Note: the PDK is modified. The flow below ran on ASAP7 with modified .lib files, in which the cells' delays, pin capacitances and power were randomly rescaled. The results are therefore not those of the original ASAP7. The other PDK files (.lef, .gds, wire RC) are unchanged.

**src/rtl/uart_pkg.sv**
```systemverilog
// uart_pkg: shared ASCII constants, decoder state encoding and the
// nibble-to-ASCII helper used by both the UART encoder and decoder.
package uart_pkg;

    localparam logic [7:0] CHR_CR     = 8'h0D;
    localparam logic [7:0] CHR_LF     = 8'h0A;
    localparam logic [7:0] CHR_R      = 8'h52;
    localparam logic [7:0] CHR_R_LC   = 8'h72;
    localparam logic [7:0] CHR_PROMPT = 8'h3E;

    typedef enum logic [2:0] {
        ST_IDLE   = 3'd0,
        ST_HEX    = 3'd1,
        ST_CMD_R  = 3'd2,
        ST_ERR    = 3'd3,
        ST_DONE_D = 3'd4,
        ST_DONE_R = 3'd5,
        ST_DONE_F = 3'd6
    } dec_state_t;

    // Uppercase hex character for a nibble; the encoder uses this table.
    function automatic logic [7:0] nib_to_ascii(input logic [3:0] nib);
        logic [7:0] wide;
        wide = {4'h0, nib};
        if (nib < 4'd10) begin
            return 8'h30 + wide;
        end
        return 8'h37 + wide;
    endfunction

    // Either line terminator ends a command line.
    function automatic logic is_term(input logic [7:0] chr);
        return (chr == CHR_CR) || (chr == CHR_LF);
    endfunction

endpackage

```
**src/rtl/ascii_hex_nib.sv**
```systemverilog
// ascii_hex_nib: combinational ASCII hex character to nibble decoder.
// Define UART_DEC_LOWERCASE_EN to also accept 'a'-'f'.
module ascii_hex_nib (
    input  logic [7:0] char_in,
    output logic [3:0] nibble,
    output logic       is_hex
);

    // Map '0'-'9' and 'A'-'F' (and optionally 'a'-'f') onto 0-15.
    always_comb begin
        nibble = 4'h0;
        is_hex = 1'b0;
        if (char_in >= 8'h30 && char_in <= 8'h39) begin
            nibble = char_in[3:0];
            is_hex = 1'b1;
        end else if (char_in >= 8'h41 && char_in <= 8'h46) begin
            nibble = char_in[3:0] + 4'd9;
            is_hex = 1'b1;
        end
`ifdef UART_DEC_LOWERCASE_EN
        else if (char_in >= 8'h61 && char_in <= 8'h66) begin
            nibble = char_in[3:0] + 4'd9;
            is_hex = 1'b1;
        end
`endif
    end

endmodule

```
**src/rtl/uart_dec.sv**
```systemverilog
// uart_dec: parses terminated ASCII lines from the UART receiver into
// data, state-read and failure strobes for the command logic.
// Define UART_DEC_LOWERCASE_EN to accept lowercase hex digits and 'r'.
module uart_dec
    import uart_pkg::*;
#(
    parameter int unsigned MAX_DIGITS  = 8,
    parameter int unsigned TIMEOUT_CYC = 1000000
) (
    input  logic        CLK,
    input  logic        RST_N,
    input  logic [7:0]  RX_DATA,
    input  logic        RX_VALID,
    output logic [31:0] DATA_OUT,
    output logic        DATA_VALID,
    output logic        STATE_R_REQ,
    output logic        FAIL_OUT,
    output logic        BUSY
);

    localparam int unsigned CNT_W = $clog2(MAX_DIGITS + 1);
    localparam int unsigned TO_W  = (TIMEOUT_CYC < 2) ? 1 : $clog2(TIMEOUT_CYC + 1);
    localparam logic [CNT_W-1:0] CNT_MAX  = CNT_W'(MAX_DIGITS);
    localparam logic [TO_W-1:0]  TO_LIMIT = TO_W'(TIMEOUT_CYC);

    dec_state_t       state;
    dec_state_t       cur_state;
    logic [31:0]      acc;
    logic [CNT_W-1:0] cnt;
    logic [TO_W-1:0]  to_cnt;
    logic [3:0]       nib;
    logic             is_hex;
    logic             rx_term;
    logic             rx_rcmd;
    logic             in_line;
    logic             is_done;
    logic             timeout_hit;

    ascii_hex_nib u_nib (
        .char_in (RX_DATA),
        .nibble  (nib),
        .is_hex  (is_hex)
    );

    // Classify the incoming byte and derive state-level flags; a DONE state
    // behaves like IDLE for the byte arriving in it so nothing is dropped.
    always_comb begin
        rx_term = is_term(RX_DATA);
`ifdef UART_DEC_LOWERCASE_EN
        rx_rcmd = (RX_DATA == CHR_R) || (RX_DATA == CHR_R_LC);
`else
        rx_rcmd = (RX_DATA == CHR_R);
`endif
        in_line = (state == ST_HEX) || (state == ST_CMD_R) || (state == ST_ERR);
        is_done = (state == ST_DONE_D) || (state == ST_DONE_R) || (state == ST_DONE_F);
        cur_state   = is_done ? ST_IDLE : state;
        timeout_hit = (TIMEOUT_CYC != 0) && in_line && (to_cnt == TO_LIMIT);
    end

    assign BUSY = (state != ST_IDLE);

    // Line parser FSM with registered strobes; a timeout takes priority
    // over any byte arriving in the same cycle.
    always_ff @(posedge CLK or negedge RST_N) begin
        if (!RST_N) begin
            state       <= ST_IDLE;
            acc         <= '0;
            cnt         <= '0;
            to_cnt      <= '0;
            DATA_OUT    <= '0;
            DATA_VALID  <= 1'b0;
            STATE_R_REQ <= 1'b0;
            FAIL_OUT    <= 1'b0;
        end else begin
            DATA_VALID  <= 1'b0;
            STATE_R_REQ <= 1'b0;
            FAIL_OUT    <= 1'b0;

            case (state)
                ST_DONE_D: begin
                    DATA_OUT   <= acc;
                    DATA_VALID <= 1'b1;
                end
                ST_DONE_R: STATE_R_REQ <= 1'b1;
                ST_DONE_F: FAIL_OUT    <= 1'b1;
                default: ;
            endcase

            if (timeout_hit) begin
                FAIL_OUT <= 1'b1;
                state    <= ST_IDLE;
                acc      <= '0;
                cnt      <= '0;
                to_cnt   <= '0;
            end else begin
                if (RX_VALID || !in_line) begin
                    to_cnt <= '0;
                end else begin
                    to_cnt <= to_cnt + TO_W'(1);
                end

                if (RX_VALID) begin
                    case (cur_state)
                        ST_IDLE: begin
                            if (rx_term) begin
                                state <= ST_IDLE;
                            end else if (is_hex) begin
                                state <= ST_HEX;
                                acc   <= {28'h0, nib};
                                cnt   <= CNT_W'(1);
                            end else if (rx_rcmd) begin
                                state <= ST_CMD_R;
                            end else begin
                                state <= ST_ERR;
                            end
                        end
                        ST_HEX: begin
                            if (is_hex) begin
                                if (cnt == CNT_MAX) begin
                                    state <= ST_ERR;
                                end else begin
                                    acc <= {acc[27:0], nib};
                                    cnt <= cnt + CNT_W'(1);
                                end
                            end else if (rx_term) begin
                                state <= ST_DONE_D;
                            end else begin
                                state <= ST_ERR;
                            end
                        end
                        ST_CMD_R: begin
                            state <= rx_term ? ST_DONE_R : ST_ERR;
                        end
                        ST_ERR: begin
                            if (rx_term) begin
                                state <= ST_DONE_F;
                            end
                        end
                        default: state <= ST_IDLE;
                    endcase
                end else if (is_done) begin
                    state <= ST_IDLE;
                end
            end
        end
    end

endmodule
```
**config.mk**
```make
export PLATFORM = asap7
export DESIGN_NAME = uart_dec
export DESIGN_NICKNAME = d
export VERILOG_FILES = /design/src/rtl/uart_pkg.sv /design/src/rtl/ascii_hex_nib.sv /design/src/rtl/uart_dec.sv
export SDC_FILE = /design/constraint.sdc
export NUM_CORES = 1
export LEC_CHECK = 0
export BC_NLDM_LIB_FILES = /design/modified/asap7sc7p5t_AO_RVT_FF_nldm_211120.lib /design/modified/asap7sc7p5t_INVBUF_RVT_FF_nldm_220122.lib /design/modified/asap7sc7p5t_OA_RVT_FF_nldm_211120.lib /design/modified/asap7sc7p5t_SIMPLE_RVT_FF_nldm_211120.lib /design/modified/asap7sc7p5t_SEQ_RVT_FF_nldm_220123.lib
export BUFFER_PORTS_ARGS = -buffer_cell BUFx2_ASAP7_75t_R
export CELL_PAD_IN_SITES_DETAIL_PLACEMENT = 1
export CELL_PAD_IN_SITES_GLOBAL_PLACEMENT = 2
export CORE_MARGIN = 1
export CORE_UTILIZATION = 42
export CORNER = BC
export CTS_CLUSTER_SIZE = 40
export DETAILED_ROUTE_END_ITERATION = 6
export PLACE_DENSITY_LB_ADDON = 0.15
export SYNTH_ARGS = -nofsm -noshare
export SYNTH_HDL_FRONTEND = slang
export SYNTH_SLANG_ARGS = --single-unit
```
**constraint.sdc**
```tcl
# times in ps, capacitances in fF
create_clock -name CLK -period 300 [get_ports CLK]
set_input_delay 15 -clock CLK [delete_from_list [all_inputs] [get_ports CLK]]
set_output_delay 15 -clock CLK [all_outputs]
set_load 2 [all_outputs]
```
**asap7_excerpts/config.mk**
```make
# From asap7/config.mk (excerpt)
# A value set with ?= is a default, which the design's own settings replace.
export DONT_USE_CELLS          = *x1p*_ASAP7* *xp*_ASAP7*
export DONT_USE_CELLS          += SDF* ICG*
export PLACE_DENSITY ?= 0.60
export MIN_ROUTING_LAYER       ?= M2
export MIN_CLK_ROUTING_LAYER   ?= M4
export MAX_ROUTING_LAYER       ?= M7
```
**asap7_excerpts/tech.lef**
```lef
# From asap7/lef/asap7_tech_1x_201209.lef (excerpt)
LAYER M2
  TYPE ROUTING ;
  DIRECTION HORIZONTAL ;
  WIDTH 0.018 ;
  PITCH 0.045 0.036 ;
END M2
LAYER M3
  TYPE ROUTING ;
  DIRECTION VERTICAL ;
  PITCH 0.036 ;
  WIDTH 0.018 ;
END M3
LAYER M4
  TYPE ROUTING ;
  DIRECTION HORIZONTAL ;
  PITCH 0.048 ;
  WIDTH 0.024 ;
END M4
LAYER M5
  TYPE ROUTING ;
  DIRECTION VERTICAL ;
  PITCH 0.048 ;
  WIDTH 0.024 ;
END M5
LAYER M6
  TYPE ROUTING ;
  DIRECTION HORIZONTAL ;
  PITCH 0.064 ;
  WIDTH 0.032 ;
END M6
LAYER M7
  TYPE ROUTING ;
  DIRECTION VERTICAL ;
  PITCH 0.064 ;
  WIDTH 0.032 ;
  TYPE ROUTING ;
  DIRECTION VERTICAL ;
END M7
# From asap7/lef/asap7sc7p5t_28_R_1x_220121a.lef (excerpt)
SITE asap7sc7p5t
  CLASS CORE ;
  SIZE 0.054 BY 0.270 ;
END asap7sc7p5t
```
**asap7_excerpts/setRC.tcl**
```tcl
# From asap7/setRC.tcl (excerpt)
# kohm/um and fF/um, for estimates until the routed wires are extracted.
set_layer_rc -layer M2 -resistance 4.62311E-02 -capacitance 1.84542E-01
set_layer_rc -layer M3 -resistance 3.63251E-02 -capacitance 1.53955E-01
set_layer_rc -layer M4 -resistance 2.03083E-02 -capacitance 1.89434E-01
set_layer_rc -layer M5 -resistance 1.93005E-02 -capacitance 1.71593E-01
set_layer_rc -layer M6 -resistance 1.18619E-02 -capacitance 1.76146E-01
set_layer_rc -layer M7 -resistance 1.25311E-02 -capacitance 1.47030E-01
set_wire_rc -signal -resistance 3.23151E-02 -capacitance 1.73323E-01
set_wire_rc -clock -resistance 5.13971E-02 -capacitance 1.44549E-01
```
**asap7_excerpts/modified/cells.lib**
```liberty
/* Modified .lib (not the original ASAP7 values) */
/* Excerpt of the modified library that the flow read. Cells: for some kinds of gate, the type with
   the most total area after synthesis (run 1). It also covers part of the worst setup path after
   layout (run 1). Some of that path's arcs have their delay table, with only the index points near
   the path's slews and loads. Of an arc's conditions, only those that set its delay on the path are
   kept. The other tables are samples, cut to their first index points. All files have the units and
   conditions of the first. Other cells, attributes and tables are omitted. */
/* /design/modified/asap7sc7p5t_AO_RVT_FF_nldm_211120.lib (modified) */
library (asap7sc7p5t_AO_RVT_FF_nldm_211120) {
  delay_model : table_lookup;
  capacitive_load_unit (1,ff);
  leakage_power_unit : "1pW";
  time_unit : "1ps";
  voltage_unit : "1V";
  input_threshold_pct_fall : 50;
  input_threshold_pct_rise : 50;
  nom_voltage : 0.77;
  output_threshold_pct_fall : 50;
  output_threshold_pct_rise : 50;
  slew_lower_threshold_pct_fall : 10;
  slew_lower_threshold_pct_rise : 10;
  slew_upper_threshold_pct_fall : 90;
  slew_upper_threshold_pct_rise : 90;
  lu_table_template (delay_template_7x7_x1) {
    variable_1 : input_net_transition;
    variable_2 : total_output_net_capacitance;
  }
  cell (AO21x1_ASAP7_75t_R) {
    area : 0.08748;
    leakage_power () {
      value : 195.196;
    }
    pin (Y) {
      direction : output;
      function : "(A1 * A2) + (B)";
      timing () {
        related_pin : "A1";
        timing_sense : positive_unate;
        timing_type : combinational;
        cell_rise (delay_template_7x7_x1) {
          index_1 ("5, 10");
          index_2 ("0.72, 1.44, 2.88");
          values ( \
            "7.99858, 9.47414, 12.1171", \
            "8.5681, 10.0461, 12.6855" \
          );
        }
      }
    }
    pin (A1) {
      direction : input;
      capacitance : 0.626208;
    }
    pin (A2) {
      direction : input;
      capacitance : 0.640515;
    }
    pin (B) {
      direction : input;
      capacitance : 0.640808;
    }
  }
}
/* /design/modified/asap7sc7p5t_INVBUF_RVT_FF_nldm_220122.lib (modified) */
library (asap7sc7p5t_INVBUF_RVT_FF_nldm_211120) {
  lu_table_template (delay_template_7x7_x1) {
    variable_1 : input_net_transition;
    variable_2 : total_output_net_capacitance;
  }
  cell (BUFx2_ASAP7_75t_R) {
    area : 0.0729;
    leakage_power () {
      value : 184.395;
    }
    pin (Y) {
      direction : output;
      function : "A";
      timing () {
        related_pin : "A";
        timing_sense : positive_unate;
        timing_type : combinational;
        cell_rise (delay_template_7x7_x1) {
          index_1 ("5, 10, 20");
          index_2 ("1.44, 2.88");
          values ( \
            "8.59811, 10.1477", \
            "9.63125, 11.1769", \
            "11.4622, 12.9981" \
          );
        }
      }
    }
    pin (A) {
      direction : input;
      capacitance : 0.496256;
    }
  }
  cell (INVx1_ASAP7_75t_R) {
    area : 0.04374;
    leakage_power () {
      value : 47.6197;
    }
    pin (Y) {
      direction : output;
      function : "!A";
      timing () {
        related_pin : "A";
        timing_sense : negative_unate;
        timing_type : combinational;
        cell_rise (delay_template_7x7_x1) {
          index_1 ("5, 10");
          index_2 ("0.72, 1.44");
          values ( \
            "4.7877, 6.60815", \
            "6.15016, 8.15834" \
          );
        }
      }
    }
    pin (A) {
      direction : input;
      capacitance : 0.656367;
    }
  }
}
/* /design/modified/asap7sc7p5t_OA_RVT_FF_nldm_211120.lib (modified) */
library (asap7sc7p5t_OA_RVT_FF_nldm_211120) {
  lu_table_template (delay_template_7x7_x1) {
    variable_1 : input_net_transition;
    variable_2 : total_output_net_capacitance;
  }
  power_lut_template (power_template_7x7_x1) {
    variable_1 : input_transition_time;
    variable_2 : total_output_net_capacitance;
  }
  cell (OA211x2_ASAP7_75t_R) {
    area : 0.11664;
    pin (Y) {
      direction : output;
      function : "(A1 * B * C) + (A2 * B * C)";
      timing () {
        related_pin : "B";
        timing_sense : positive_unate;
        timing_type : combinational;
        when : "(A1 * !A2 * C)";
        cell_rise (delay_template_7x7_x1) {
          index_1 ("10, 20");
          index_2 ("1.44, 2.88");
          values ( \
            "17.6439, 20.0571", \
            "19.4374, 21.851" \
          );
        }
      }
    }
    pin (A1) {
      direction : input;
      capacitance : 0.443756;
    }
    pin (A2) {
      direction : input;
      capacitance : 0.467744;
    }
    pin (B) {
      direction : input;
      capacitance : 0.358354;
    }
    pin (C) {
      direction : input;
      capacitance : 0.366754;
    }
  }
  cell (OAI22x1_ASAP7_75t_R) {
    area : 0.1458;
    leakage_power () {
      value : 290.589;
    }
    pin (Y) {
      direction : output;
      function : "(!A1 * !A2) + (!B1 * !B2)";
      internal_power () {
        related_pin : "B2";
        when : "(!A1 * A2 * !B1)";
        rise_power (power_template_7x7_x1) {
          index_1 ("5, 10");
          index_2 ("0.72, 1.44, 2.88");
          values ( \
            "0.60491, 0.606516, 0.61037", \
            "0.594545, 0.59504, 0.601811" \
          );
        }
      }
    }
    pin (A1) {
      direction : input;
      capacitance : 0.982065;
    }
    pin (A2) {
      direction : input;
      capacitance : 1.09486;
    }
    pin (B1) {
      direction : input;
      capacitance : 0.9056;
    }
    pin (B2) {
      direction : input;
      capacitance : 1.02439;
    }
  }
}
/* /design/modified/asap7sc7p5t_SIMPLE_RVT_FF_nldm_211120.lib (modified) */
library (asap7sc7p5t_SIMPLE_RVT_FF_nldm_250407) {
  lu_table_template (delay_template_7x7) {
    variable_1 : input_net_transition;
    variable_2 : total_output_net_capacitance;
  }
  power_lut_template (power_template_7x7) {
    variable_1 : input_transition_time;
    variable_2 : total_output_net_capacitance;
  }
  cell (AND3x1_ASAP7_75t_R) {
    area : 0.08748;
    cell_leakage_power : 183.13;
    leakage_power () {
      value : 183.13;
    }
    pin (Y) {
      direction : output;
      function : "(A * B * C)";
      timing () {
        related_pin : "A";
        timing_sense : positive_unate;
        timing_type : combinational;
        cell_rise (delay_template_7x7) {
          index_1 ("5, 10, 20");
          index_2 ("0.72, 1.44, 2.88");
          values ( \
            "13.1482, 15.2851, 18.934", \
            "14.1964, 16.3214, 19.9647", \
            "16.2742, 18.4104, 22.0651" \
          );
        }
      }
    }
    pin (A) {
      direction : input;
      capacitance : 0.58799;
    }
    pin (B) {
      direction : input;
      capacitance : 0.551202;
    }
    pin (C) {
      direction : input;
      capacitance : 0.580875;
    }
  }
  cell (MAJx2_ASAP7_75t_R) {
    area : 0.13122;
    cell_leakage_power : 251.528;
    leakage_power () {
      value : 251.528;
    }
    pin (Y) {
      direction : output;
      function : "(A * B) + (A * C) + (B * C)";
      timing () {
        related_pin : "A";
        timing_sense : positive_unate;
        timing_type : combinational;
        cell_rise (delay_template_7x7) {
          index_1 ("5, 10");
          index_2 ("1.44, 2.88, 5.76");
          values ( \
            "10.2149, 11.7953, 14.4989", \
            "11.1027, 12.6807, 15.3777" \
          );
        }
      }
    }
    pin (A) {
      direction : input;
      capacitance : 0.607282;
    }
    pin (B) {
      direction : input;
      capacitance : 1.15064;
    }
    pin (C) {
      direction : input;
      capacitance : 0.990895;
    }
  }
  cell (NAND2x1_ASAP7_75t_R) {
    area : 0.08748;
    cell_leakage_power : 201.543;
    leakage_power () {
      value : 201.543;
    }
    pin (Y) {
      direction : output;
      function : "(!A) + (!B)";
      timing () {
        related_pin : "B";
        timing_sense : negative_unate;
        timing_type : combinational;
        cell_rise (delay_template_7x7) {
          index_1 ("10, 20");
          index_2 ("0.72, 1.44, 2.88");
          values ( \
            "7.02348, 8.92475, 12.5012", \
            "9.04158, 11.556, 15.5383" \
          );
        }
      }
      internal_power () {
        related_pin : "B";
        rise_power (power_template_7x7) {
          index_1 ("5, 10, 20");
          index_2 ("0.72, 1.44, 2.88");
          values ( \
            "0.367769, 0.40209, 0.433493", \
            "0.335427, 0.365204, 0.399839", \
            "0.323993, 0.341807, 0.365705" \
          );
        }
      }
    }
    pin (A) {
      direction : input;
      capacitance : 0.971082;
    }
    pin (B) {
      direction : input;
      capacitance : 0.972495;
    }
  }
  cell (NOR2x1_ASAP7_75t_R) {
    area : 0.08748;
    cell_leakage_power : 106.884;
    leakage_power () {
      value : 106.884;
    }
    pin (Y) {
      direction : output;
      function : "(!A * !B)";
      timing () {
        related_pin : "A";
        timing_sense : negative_unate;
        timing_type : combinational;
        cell_rise (delay_template_7x7) {
          index_1 ("5, 10");
          index_2 ("0.72, 1.44");
          values ( \
            "4.25595, 5.44087", \
            "5.02041, 6.24315" \
          );
        }
      }
    }
    pin (A) {
      direction : input;
      capacitance : 0.860658;
    }
    pin (B) {
      direction : input;
      capacitance : 0.87231;
    }
  }
  cell (OR3x1_ASAP7_75t_R) {
    area : 0.08748;
    cell_leakage_power : 172.552;
    leakage_power () {
      value : 172.552;
    }
    pin (Y) {
      direction : output;
      function : "(A) + (B) + (C)";
    }
    pin (A) {
      direction : input;
      capacitance : 0.562178;
    }
    pin (B) {
      direction : input;
      capacitance : 0.527341;
    }
    pin (C) {
      direction : input;
      capacitance : 0.55579;
    }
  }
  cell (OR4x1_ASAP7_75t_R) {
    area : 0.10206;
    pin (Y) {
      direction : output;
      function : "(A) + (B) + (C) + (D)";
      timing () {
        related_pin : "D";
        timing_sense : positive_unate;
        timing_type : combinational;
        cell_fall (delay_template_7x7) {
          index_1 ("20, 40");
          index_2 ("0.72, 1.44, 2.88");
          values ( \
            "28.0564, 30.9687, 35.7175", \
            "30.4568, 33.4309, 38.2482" \
          );
        }
      }
    }
    pin (A) {
      direction : input;
      capacitance : 0.56496;
    }
    pin (B) {
      direction : input;
      capacitance : 0.527735;
    }
    pin (C) {
      direction : input;
      capacitance : 0.526607;
    }
    pin (D) {
      direction : input;
      capacitance : 0.542181;
    }
  }
  cell (OR5x1_ASAP7_75t_R) {
    area : 0.11664;
    pin (Y) {
      direction : output;
      function : "(A) + (B) + (C) + (D) + (E)";
      timing () {
        related_pin : "D";
        timing_sense : positive_unate;
        timing_type : combinational;
        cell_fall (delay_template_7x7) {
          index_1 ("20, 40, 80");
          index_2 ("2.88, 5.76");
          values ( \
            "42.3387, 50.9289", \
            "45.2145, 53.8126", \
            "49.363, 58.1859" \
          );
        }
      }
    }
    pin (A) {
      direction : input;
      capacitance : 0.487912;
    }
    pin (B) {
      direction : input;
      capacitance : 0.449331;
    }
    pin (C) {
      direction : input;
      capacitance : 0.447608;
    }
    pin (D) {
      direction : input;
      capacitance : 0.447957;
    }
    pin (E) {
      direction : input;
      capacitance : 0.483018;
    }
  }
  cell (TIEHIx1_ASAP7_75t_R) {
    area : 0.04374;
    cell_leakage_power : 1.09835;
    leakage_power () {
      value : 1.09835;
    }
    pin (H) {
      direction : output;
      function : "1";
    }
  }
  cell (XOR2x2_ASAP7_75t_R) {
    area : 0.16038;
    cell_leakage_power : 321.749;
    leakage_power () {
      value : 321.749;
    }
    pin (Y) {
      direction : output;
      function : "(A * !B) + (!A * B)";
      timing () {
        related_pin : "A";
        timing_sense : non_unate;
        timing_type : combinational;
        cell_rise (delay_template_7x7) {
          index_1 ("5, 10, 20");
          index_2 ("1.44, 2.88, 5.76");
          values ( \
            "14.552, 16.1806, 18.953", \
            "15.4763, 17.1075, 19.8794", \
            "17.0839, 18.7165, 21.4901" \
          );
        }
      }
    }
    pin (A) {
      direction : input;
      capacitance : 0.726953;
    }
    pin (B) {
      direction : input;
      capacitance : 0.78967;
    }
  }
}
/* /design/modified/asap7sc7p5t_SEQ_RVT_FF_nldm_220123.lib (modified) */
library (asap7sc7p5t_SEQ_RVT_FF_nldm_220123) {
  lu_table_template (delay_template_7x7) {
    variable_1 : input_net_transition;
    variable_2 : total_output_net_capacitance;
  }
  power_lut_template (passive_power_template_7x1) {
    variable_1 : input_transition_time;
  }
  cell (DFFASRHQNx1_ASAP7_75t_R) {
    area : 0.37908;
    leakage_power () {
      value : 396.596;
    }
    pin (QN) {
      direction : output;
      function : "IQN";
      timing () {
        related_pin : "CLK";
        timing_sense : non_unate;
        timing_type : rising_edge;
        cell_fall (delay_template_7x7) {
          index_1 ("10, 20");
          index_2 ("2.88, 5.76");
          values ( \
            "47.8116, 57.3457", \
            "50.5881, 60.1227" \
          );
        }
      }
    }
    pin (CLK) {
      direction : input;
      capacitance : 0.417616;
      internal_power () {
        when : "(!D * !RESETN * !SETN * !QN)";
        rise_power (passive_power_template_7x1) {
          index_1 ("5, 10, 20");
          values ( \
            "0.371295, 0.365923, 0.360719" \
          );
        }
      }
    }
    pin (D) {
      direction : input;
      capacitance : 0.517446;
    }
    pin (RESETN) {
      direction : input;
      capacitance : 0.666414;
    }
    pin (SETN) {
      direction : input;
      capacitance : 0.966502;
    }
    ff (IQN,IQNN) {
      clear : "!SETN";
      clocked_on : "CLK";
      next_state : "!D";
      preset : "!RESETN";
    }
  }
}
```
(results with the modified .lib)
Cells and area after synthesis (run 1), for the excerpt's cell types
Cells by type: DFFASRHQNx1 (number 94, area of all instances 35.634 um^2); NAND2x1 (number 50, area of all instances 4.374 um^2); OAI22x1 (number 28, area of all instances 4.082 um^2); AND3x1 (number 31, area of all instances 2.712 um^2); INVx1 (number 54, area of all instances 2.362 um^2); BUFx2 (number 26, area of all instances 1.895 um^2); OR3x1 (number 16, area of all instances 1.400 um^2); NOR2x1 (number 14, area of all instances 1.225 um^2); OR4x1 (number 12, area of all instances 1.225 um^2); AO21x1 (number 7, area of all instances 0.612 um^2); OA211x2 (number 5, area of all instances 0.583 um^2); OR5x1 (number 5, area of all instances 0.583 um^2); XOR2x2 (number 3, area of all instances 0.481 um^2); MAJx2 (number 1, area of all instances 0.131 um^2); TIEHIx1 (number 1, area of all instances 0.044 um^2); other types (17) (number 89, area of all instances 9.739 um^2); total (number 436, area of all instances 67.083 um^2).

Worst setup path after layout (run 1), arc by arc
With extracted wires. A load is pins plus wire; the timer also models wire resistance, so a delay can differ from the table's value at that load.

Kind: register -> register. Clock arrival at the launching flip-flop: 30.5 ps.

Arcs: DFFASRHQNx1 (arc CLK -> QN, transitions rise -> fall, wire delay to the input 0.0 ps, input transition 12.2 ps, output load 4.52 fF, cell delay 53.7 ps, output arrival 84.2 ps); OR5x1 (arc E -> Y, transitions fall -> fall, wire delay to the input 0.1 ps, input transition 36.2 ps, output load 4.22 fF, cell delay 48.3 ps, output arrival 132.6 ps); OR5x1 (arc D -> Y, transitions fall -> fall, wire delay to the input 0.4 ps, input transition 31.1 ps, output load 3.47 fF, cell delay 45.6 ps, output arrival 178.6 ps); OR4x2 (arc D -> Y, transitions fall -> fall, wire delay to the input 0.2 ps, input transition 26.8 ps, output load 5.59 fF, cell delay 43.0 ps, output arrival 221.8 ps); OR4x1 (arc D -> Y, transitions fall -> fall, wire delay to the input 0.8 ps, input transition 24.3 ps, output load 1.67 fF, cell delay 32.2 ps, output arrival 254.8 ps); NAND2x1 (arc B -> Y, transitions fall -> rise, wire delay to the input 0.1 ps, input transition 15.7 ps, output load 0.45 fF, cell delay 7.3 ps, output arrival 262.2 ps); OA211x2 (arc B -> Y, transitions rise -> rise, wire delay to the input 0.0 ps, input transition 11.5 ps, output load 0.63 fF, cell delay 16.5 ps, output arrival 278.8 ps).

Data arrival time: 278.8 ps. Required time: 318.3 ps. Slack: 39.5 ps.

(results with the modified .lib)
==> impl_results.md, run 1 <==
- Die Wd: 14.6 µm
- Fraction of layout cells with a size suffix above 1: 23.6%
- Hold Path Class: in -> reg
- Final Net Count: 575
- Core ar.: 156 µm²
- RSZ-0062 raised after global routing: no
- Core Rows: 46
- Max Clock Skew: 2.51 ps
- Period utilisation layout: 86.8%
- Antenna Nets Post-Route: 0
- Number of detailed-route iterations in the first pass: 3
- First-pass GRT wire length: 2.02 mm
- Final Non-Filler Cells: 660
- Grt ovf: 0
- Multi-input gate area: 27.1 µm²
- # H-tree levels: 3
- Fmax achieved: 3840 MHz
- Net Sw Power: 0.583 mW
- Final Hold Vio Count: 0
- Via count: 4,329
- Via density: 6.56
- N_diodes: 0
- Leakage: 80.6 nW
- Worst Tran Pin Value: 224 ps
- All-Layer GR Usage: 7.31%
- Syn Inst Count: 436
- Synth Register Bits: 94
- Crit path DAT: 279 ps
- Area growth syn-to-layout: 15.2%
- Status: complete, no violations
- Number of port buffers: 46
- # fillers: 1,035
- WL/cell: 1.84 µm
- CTS clk-pin slew, worst paths: 14 ps
- Final Cell Area: 77.3 µm²
- Yosys top cell area share: 53.1%
- Placed Instances: 644
- Die height: 14.6 µm
- Clock power share: 14.2%
- Storage element area: 35.6 µm²
- Yosys top cell by area: DFFASRHQNx1
- Reg power frac: 50.1%
- Crit path launch type: flip-flop
- Combinational fraction of design power: 35.7%
- Largest net degree at the start of global routing: 95
- # IOs: 47
- Distinct cells, synth: 32
- Clock root buffer: BUFx4
- DR DRC count: 0
- Post-route setup TNS: 0 ps
- RD Place Congestion: 0.527
- Clk sinks: 94
- Initial Util: 42.9%
- Number of global-route vias before repair: 4,120
- Dpl hpwl: 842 µm
- Tmin final: 260 ps
- Top cells by area, synth: DFFASRHQNx1 53%, NAND2x1 6.5%, OAI22x1 6.1%, OA21x2 5.6%, AND3x1 4.0%
- Final Max Tran Viols: 0
- Final wirelength: 1.21 mm
- Crit. End Element: flip-flop
- DRT iter0 DRCs: 101
- Mapped Area: 67.1 µm²
- CTS tree: built
- CP Data Required Time: 318 ps
- Kind of critical path: reg -> reg
- Max Root-Sink Buffers: 2
- Post-CTS Setup Bufs: 0
- Die footprint: 214 µm²
- Area after DPL: 75.7 µm²
- VDD IR-drop max: 0.00442 V
- Num CTS Buffers: 9
- Pwr/cell area: 24,700 nW/µm²
- Dpl ws: 42.4 ps
- Switching Share: 30.6%
- Relative slew margins: 30.0%
- Crit Path Max Fanout: 7
- Max-cap violations: 0
- Synth warnings: 1
- Post-Syn Area per Cell: 0.154 µm²
- Final worst setup slack: 39.5 ps
- Sequential-to-total area share from yosys stat: 53.1%
- Finish-stage setup viols: 0
- Internal: 1.32 mW
- Worst-Skew Late Latency: 31 ps
kinds of logic (layout without fill, tap and decap cells):
group / count (synthesis) / after routing / share of synthesized area [%]
AOI/OAI and AO/OA: 97 / 97 / 17.4
xor gates and xnor gates: 5 / 5 / 1.20
adders and majority gates: 1 / 1 / 0.196
buffers and inverters: 81 / 120 / 6.48
DFF: 94 / 94 / 53.1
other: 1 / 94 / 0.0652
and+or+nand+nor: 157 / 157 / 21.6
placed cells by master (no fill, tap or decap), types with 2 or more instances in the layout:
cell and instances:
OA211x2 5, NAND3x1 2, AO21x1 7, NOR2x1 14
TIEHIx1 94, XOR2x2 3, BUFx2 48, DFFASRHQNx1 94
BUFx4 9, OAI22x1 28, OR2x2 12, BUFx8 2
OR4x1 12, XNOR2x2 2, OA21x2 37, INVx1 54
OAI21x1 11, AND3x1 31, AO32x1 2, NOR3x1 2
AOI21x1 2, BUFx3 2, OR3x1 16, AND4x1 7
AND2x2 5, NAND2x1 50, OR5x1 5, BUFx6f 2
routing by layer:
metal	GRT usage, %	vias up	part of all wire [%]	wire length, µm
M5	2.91	0	3.6	44
M6	0	0	0	0
M4	1.84	43	6.2	75
M1	-	1639	-	-
M3	14.7	165	51	619
M2	16.3	2482	39	474
M7	0	-	0	0
sequential cells by signal, summed over array words and instances, names as in the netlist:
| name | flops |
|---|---|
| FAIL_OUT | 1 |
| DATA_OUT | 32 |
| to_cnt | 20 |
| acc | 32 |
| STATE_R_REQ | 1 |
| state | 3 |
| DATA_VALID | 1 |
| cnt | 4 |
path summary, 6_finish.rpt:
check                      startpoint      endpoint  slack, ps  cells past startpoint
max                         to_cnt[0]    to_cnt[18]         40                      6
min                          RX_VALID      state[0]          3                      4
max reg2reg                 to_cnt[0]    to_cnt[18]         40                      6
min reg2reg                    acc[2]        acc[6]         35                      1
max in group asynchronous       RST_N      state[1]        239                      1
min in group asynchronous       RST_N  DATA_OUT[12]          3                      1
layout make-up:
class	count	area share (%)
tie cells	94	5.32
well taps	92	3.47
multi-input cells	260	35.0
flip-flops and latches	94	46.1
clock inverters	3	0.283
clock buffers	12	1.74
inverters	54	3.06
repair buffers	51	5.04
through the flow:
step                      util (%)  total power [mW]  hold WS (ps)
final                         49.5              1.91          2.55
after global routing          49.5              1.98          2.38
after CTS                     49.5              1.92          2.70
after detailed placement      48.4              1.65          29.6
after global placement        48.4              1.64          30.4
after floorplan                  -              1.48         -1.73
cells in the mapped netlist (all sizes together):
master,n
AND4,7
AOI211,1
AO22,1
XNOR2,2
AO221,1
XOR2,3
OAI22,28
TIEHI,1
OA211,5
MAJ,1
OAI21,11
OR4,13
AO32,2
AND3,31
OR5,5
AND2,5
AOI21,2
NOR3,2
DFFASRHQN,94
AO21,7
NAND3,2
OR3,16
OA31,1
BUF,27
INV,54
OA21,37
OR2,12
NOR2,14
OA222,1
NAND2,50
critical path: stages (launching register included):
cell and delay (ps):
DFFASRHQNx1 54, OR5x1 48, OR5x1 46, OR4x2 43
OR4x1 32, NAND2x1 7, OA211x2 17
power by group through the flow:
stage / logic [mW] / clock network (mW) / registers (mW)
2_1_floorplan: 0.544 / 0 / 0.938
3_3_place_gp: 0.674 / 0 / 0.967
3_5_place_dp: 0.680 / 0 / 0.971
4_1_cts: 0.684 / 0.278 / 0.958
5_1_grt: 0.717 / 0.293 / 0.969
6_report: 0.680 / 0.271 / 0.955
timing repair:
item / 4_1_cts / 5_1_grt
endpoints found under the hold margin: 2 / 0
hold buffers: 1 / 0
gates resized for setup: 0 / 0
(Power assumes the default switching activity.)
==> inputs of run 2 (changes only) <==
- CTS_BUF_LIST: default -> BUFx16f_ASAP7_75t_R
(results with the modified .lib)
==> impl_results.md, run 2 (synthesis results as in run 1) <==
- # IOs: 47
- Hold Path Class: in -> reg
- Max-cap violations: 0
- Core ar.: 156 µm²
- Num CTS Buffers: 9
- Gates resized, CTS repair: 0
- Tmin final: 260 ps
- Combinational fraction of design power: 31.7%
- Leakage: 84.6 nW
- Crit path max-delay family: simple AND/OR/NAND/NOR gates
- Post-route total power: 2.15 mW
- Crit path launch type: flip-flop
- Initial Util: 42.9%
- Final Hold Vio Count: 0
- Pwr/cell area: 27,200 nW/µm²
- VDD IR-drop max: 0.00600 V
- # fillers: 1,026
- Final Cell Area: 78.9 µm²
- Worst setup path startpoint: to_cnt[0]
- Core Rows: 46
- Grt ovf: 0
- Via count: 4,310
- Largest net degree at the start of global routing: 95
- Period utilisation layout: 86.6%
- Post-CTS Setup Bufs: 0
- Hold Path Cell Cnt: 3
- R2R depth: 6
- Reg2Reg Setup Slack: 40 ps
- Fmax achieved: 3850 MHz
- Number of global-route vias before repair: 4,111
- Kind of critical path: reg -> reg
- Cells along the critical path: OR5x1 -> OR5x1 -> OR4x2 -> OR4x1 -> NAND2x1 -> OA211x2
- Area after DPL: 75.7 µm²
- Clk sinks: 94
- Area growth syn-to-layout: 17.6%
- Crit path DAT: 270 ps
- Number of detailed-route iterations in the first pass: 4
- Switching Share: 28.5%
- Internal: 1.54 mW
- Final Net Count: 574
- RR Endpoint: to_cnt[18]
- CP Buf/Inv Count: 0
- Die footprint: 214 µm²
- Max Root-Sink Buffers: 2
- Largest stage delay on the critical path: 52 ps
- Finish-stage setup viols: 0
- Clock power share: 23.5%
- Via density: 6.54
- Die Wd: 14.6 µm
- Dpl hpwl: 842 µm
- DRT iter0 DRCs: 114
- Most frequent cells in the layout: 94 x DFFASRHQNx1, 94 x TIEHIx1, 57 x INVx1
- Crit-path most repeated cell: OR5x1
- DR DRC count: 0
- Worst-Skew Late Latency: 24 ps
- Worst Tran Pin Value: 223 ps
- Relative slew margins: 30.2%
- N_diodes: 0
- Final Max Tran Viols: 0
- CP Data Required Time: 311 ps
- Number of port buffers: 46
- Fraction of layout cells with a size suffix above 1: 22.9%
- WL/cell: 1.86 µm
- Crit. End Element: flip-flop
- Net Sw Power: 0.611 mW
- # H-tree levels: 3
- All-Layer GR Usage: 7.32%
- Max Clock Skew: 2.31 ps
- Slowest CP cell: DFFASRHQNx1
- Antenna Nets Post-Route: 0
- Hold Crit Endpoint: state[0]
- RD Place Congestion: 0.527
- HP Start: RX_VALID
- Crit Path Max Fanout: 7
- RSZ-0062 raised after global routing: no
- Clock root buffer: BUFx16f
- CTS clk-pin slew, worst paths: 7 ps
- Post-route setup TNS: 0 ps
- CTS tree: built
- First-pass GRT wire length: 2.02 mm
- Die height: 14.6 µm
- Biggest regs: DATA_OUT x32, acc x32, to_cnt x20
- FF-to-FF Start: to_cnt[0]
- Status: complete, no violations
- Reg power frac: 44.8%
- Hold_buf cts: 0
- Final wirelength: 1.22 mm
==> run 2: changes by cell type in the layout (fill, tap and decap cells not counted), sizes merged <==
cell / delta
INV: +3
BUF: -4
==> run 2: cell type report <==
type                       instances  area [µm²]  share of cell area (%)
timing repair buffer              50        3.82                    4.84
clock inverter                     6       0.350                   0.443
tie                               94        4.11                    5.21
clock buffer                       9        2.89                    3.66
multi-input combinational        260        27.1                    34.3
inverter                          54        2.36                    2.99
sequential                        94        35.6                    45.2
tap                               92        2.68                    3.40
==> run 2: worst register-to-register path, stage delays in order, from the launching register on <==
cell and delay [ps]:
DFFASRHQNx1 52, OR5x1 48, OR5x1 46, OR4x2 43
OR4x1 33, NAND2x1 7, OA211x2 17
==> run 2: power groups by stage <==
| stage | Clock (mW) | Combinational [mW] | Sequential, mW |
|---|---|---|---|
| after floorplan | 0 | 0.544 | 0.938 |
| after global placement | 0 | 0.674 | 0.967 |
| after detailed placement | 0 | 0.680 | 0.971 |
| after CTS | 0.511 | 0.685 | 0.965 |
| after global routing | 0.527 | 0.718 | 0.976 |
| final | 0.505 | 0.680 | 0.961 |
==> run 2: layer usage <==
metal	share of wire [%]	wire (µm)	global-route usage (%)
M5	3.2	39	2.33
M3	52	636	14.7
M2	39	472	16.6
M4	6.1	75	2.20
M7	0	0	0
M6	0	0	0
==> run 2: worst max-delay path by stage <==
stage                     slack (ps)  depth (start not counted)    endpoint
after global placement            45                          6  to_cnt[18]
after global routing              35                          6  to_cnt[18]
after CTS                         42                          6  to_cnt[18]
after detailed placement          42                          6  to_cnt[18]
after floorplan                   45                          7  to_cnt[18]
final                             40                          6  to_cnt[18]
==> run 2: through the flow <==
stage                     utilization, %  cells  hold slack [ps]  setup WS [ps]
after floorplan                        -    529            -1.73           44.8
after global placement              48.4    644             30.4           45.4
after detailed placement            48.4    644             29.6           42.4
after CTS                           50.5    659             4.07           41.7
after global routing                50.5    659             4.49           34.9
final                               50.5    659             4.16           40.3
==> inputs of run 3 (changes only) <==
- RECOVER_POWER: default -> 100
(results with the modified .lib)
==> impl_results.md, run 3 (synthesis results as in run 1) <==
- RD Place Congestion: 0.527
- Max Clock Skew: 2.22 ps
- RR Endpoint: to_cnt[18]
- CTS tree: built
- Placed Instances: 644
- Hold_buf cts: 0
- VDD IR-drop max: 0.00601 V
- Final Cell Area: 78.8 µm²
- Area after DPL: 75.7 µm²
- Final Net Count: 574
- WL/cell: 1.86 µm
- Die height: 14.6 µm
- Kind of critical path: reg -> reg
- Die footprint: 214 µm²
- DR DRC count: 0
- Pwr/cell area: 27,300 nW/µm²
- Net Sw Power: 0.612 mW
- Status: complete, no violations
- Core Rows: 46
- Biggest regs: DATA_OUT x32, acc x32, to_cnt x20
- Internal: 1.54 mW
- Final Max Tran Viols: 0
- Largest net degree at the start of global routing: 95
- Crit. End Element: flip-flop
- Crit path launch type: flip-flop
- CP Data Required Time: 311 ps
- Period utilisation layout: 87.4%
- Final Non-Filler Cells: 659
- Worst Tran Pin Value: 226 ps
- Grt ovf: 0
- Hold Path Cell Cnt: 3
- All-Layer GR Usage: 7.32%
- Max-cap violations: 0
- Fmax achieved: 3810 MHz
- Max Root-Sink Buffers: 2
- Final Hold Vio Count: 0
- Switching Share: 28.5%
- Number of detailed-route iterations in the first pass: 4
- R2R depth: 6
- N_diodes: 0
- Crit Path Max Fanout: 7
- Post-Route Utilization: 50.4%
- Reg2Reg Setup Slack: 38 ps
- Dpl hpwl: 842 µm
- Core ar.: 156 µm²
- Via count: 4,316
- Hold Crit Endpoint: state[0]
- Initial Util: 42.9%
- Number of port buffers: 46
- Most frequent cells in the layout: 94 x DFFASRHQNx1, 94 x TIEHIx1, 57 x INVx1
- HP Start: RX_VALID
- DRT iter0 DRCs: 108
- Final wirelength: 1.22 mm
- Number of global-route vias before repair: 4,111
- Antenna Nets Post-Route: 0
- Tmin final: 262 ps
- FF-to-FF Start: to_cnt[0]
- Post-route setup TNS: 0 ps
- Clock root buffer: BUFx16f
- Worst-Skew Late Latency: 24 ps
- Clock power share: 23.6%
- Crit path DAT: 273 ps
- Post-CTS Setup Bufs: 0
- RSZ-0062 raised after global routing: no
- Fin Hold WS: 4.06 ps
- First-pass GRT wire length: 2.02 mm
- Clk sinks: 94
- Reg power frac: 44.8%
- # IOs: 47
- Hold Path Class: in -> reg
- Area growth syn-to-layout: 17.5%
- Via density: 6.55
- Leakage: 84.1 nW
- Gates resized, CTS repair: 0
- # fillers: 1,029
- Num CTS Buffers: 9
- CTS clk-pin slew, worst paths: 7 ps
- # H-tree levels: 3
- Fraction of layout cells with a size suffix above 1: 22.8%
- Die Wd: 14.6 µm
- Relative slew margins: 29.3%
- Combinational fraction of design power: 31.7%
- Finish-stage setup viols: 0
-- run 3: power groups by stage --
stage / clock, mW / sequential, mW / combinational (mW)
2_1_floorplan: 0 / 0.938 / 0.544
3_5_place_dp: 0 / 0.971 / 0.680
4_1_cts: 0.511 / 0.965 / 0.685
3_3_place_gp: 0 / 0.967 / 0.674
6_report: 0.506 / 0.962 / 0.680
5_1_grt: 0.527 / 0.976 / 0.718
-- run 3: area by class of cell --
cell class / instances / area (µm²) / area share (%)
flip-flops and latches: 94 / 35.6 / 45.2
inverters: 54 / 2.36 / 3.00
well taps: 92 / 2.68 / 3.40
multi-input cells: 260 / 27.0 / 34.3
repair buffers: 50 / 3.73 / 4.74
clock inverters: 6 / 0.350 / 0.444
tie cells: 94 / 4.11 / 5.22
clock buffers: 9 / 2.89 / 3.66
-- run 3: layer usage --
layer	GRT usage, %	routed length (µm)
M5	2.33	39
M7	0	0
M3	14.7	637
M6	0	0
M2	16.6	469
M4	2.20	79
-- run 3: stage by stage --
step                total power, mW  setup WS, ps
finish                         2.15          37.8
global route                   2.22          32.4
detailed placement             1.65          42.4
CTS                            2.16          41.7
floorplan                      1.48          44.8
global placement               1.64          45.4
-- run 3: worst max-delay path by stage --
stage / start / to / slack, ps / depth (start not counted)
after floorplan: to_cnt[0] / to_cnt[18] / 45 / 7
after global placement: to_cnt[0] / to_cnt[18] / 45 / 6
after detailed placement: to_cnt[0] / to_cnt[18] / 42 / 6
after CTS: to_cnt[0] / to_cnt[18] / 42 / 6
after global routing: to_cnt[0] / to_cnt[18] / 32 / 6
final: to_cnt[0] / to_cnt[18] / 38 / 6
-- run 3: worst max-delay path, stage by stage, from the launching register on --
cell         delay, ps
DFFASRHQNx1         52
OR5x1               48
OR5x1               46
OR4x1               43
OR4x1               33
NAND2x1              7
OA211x2             17
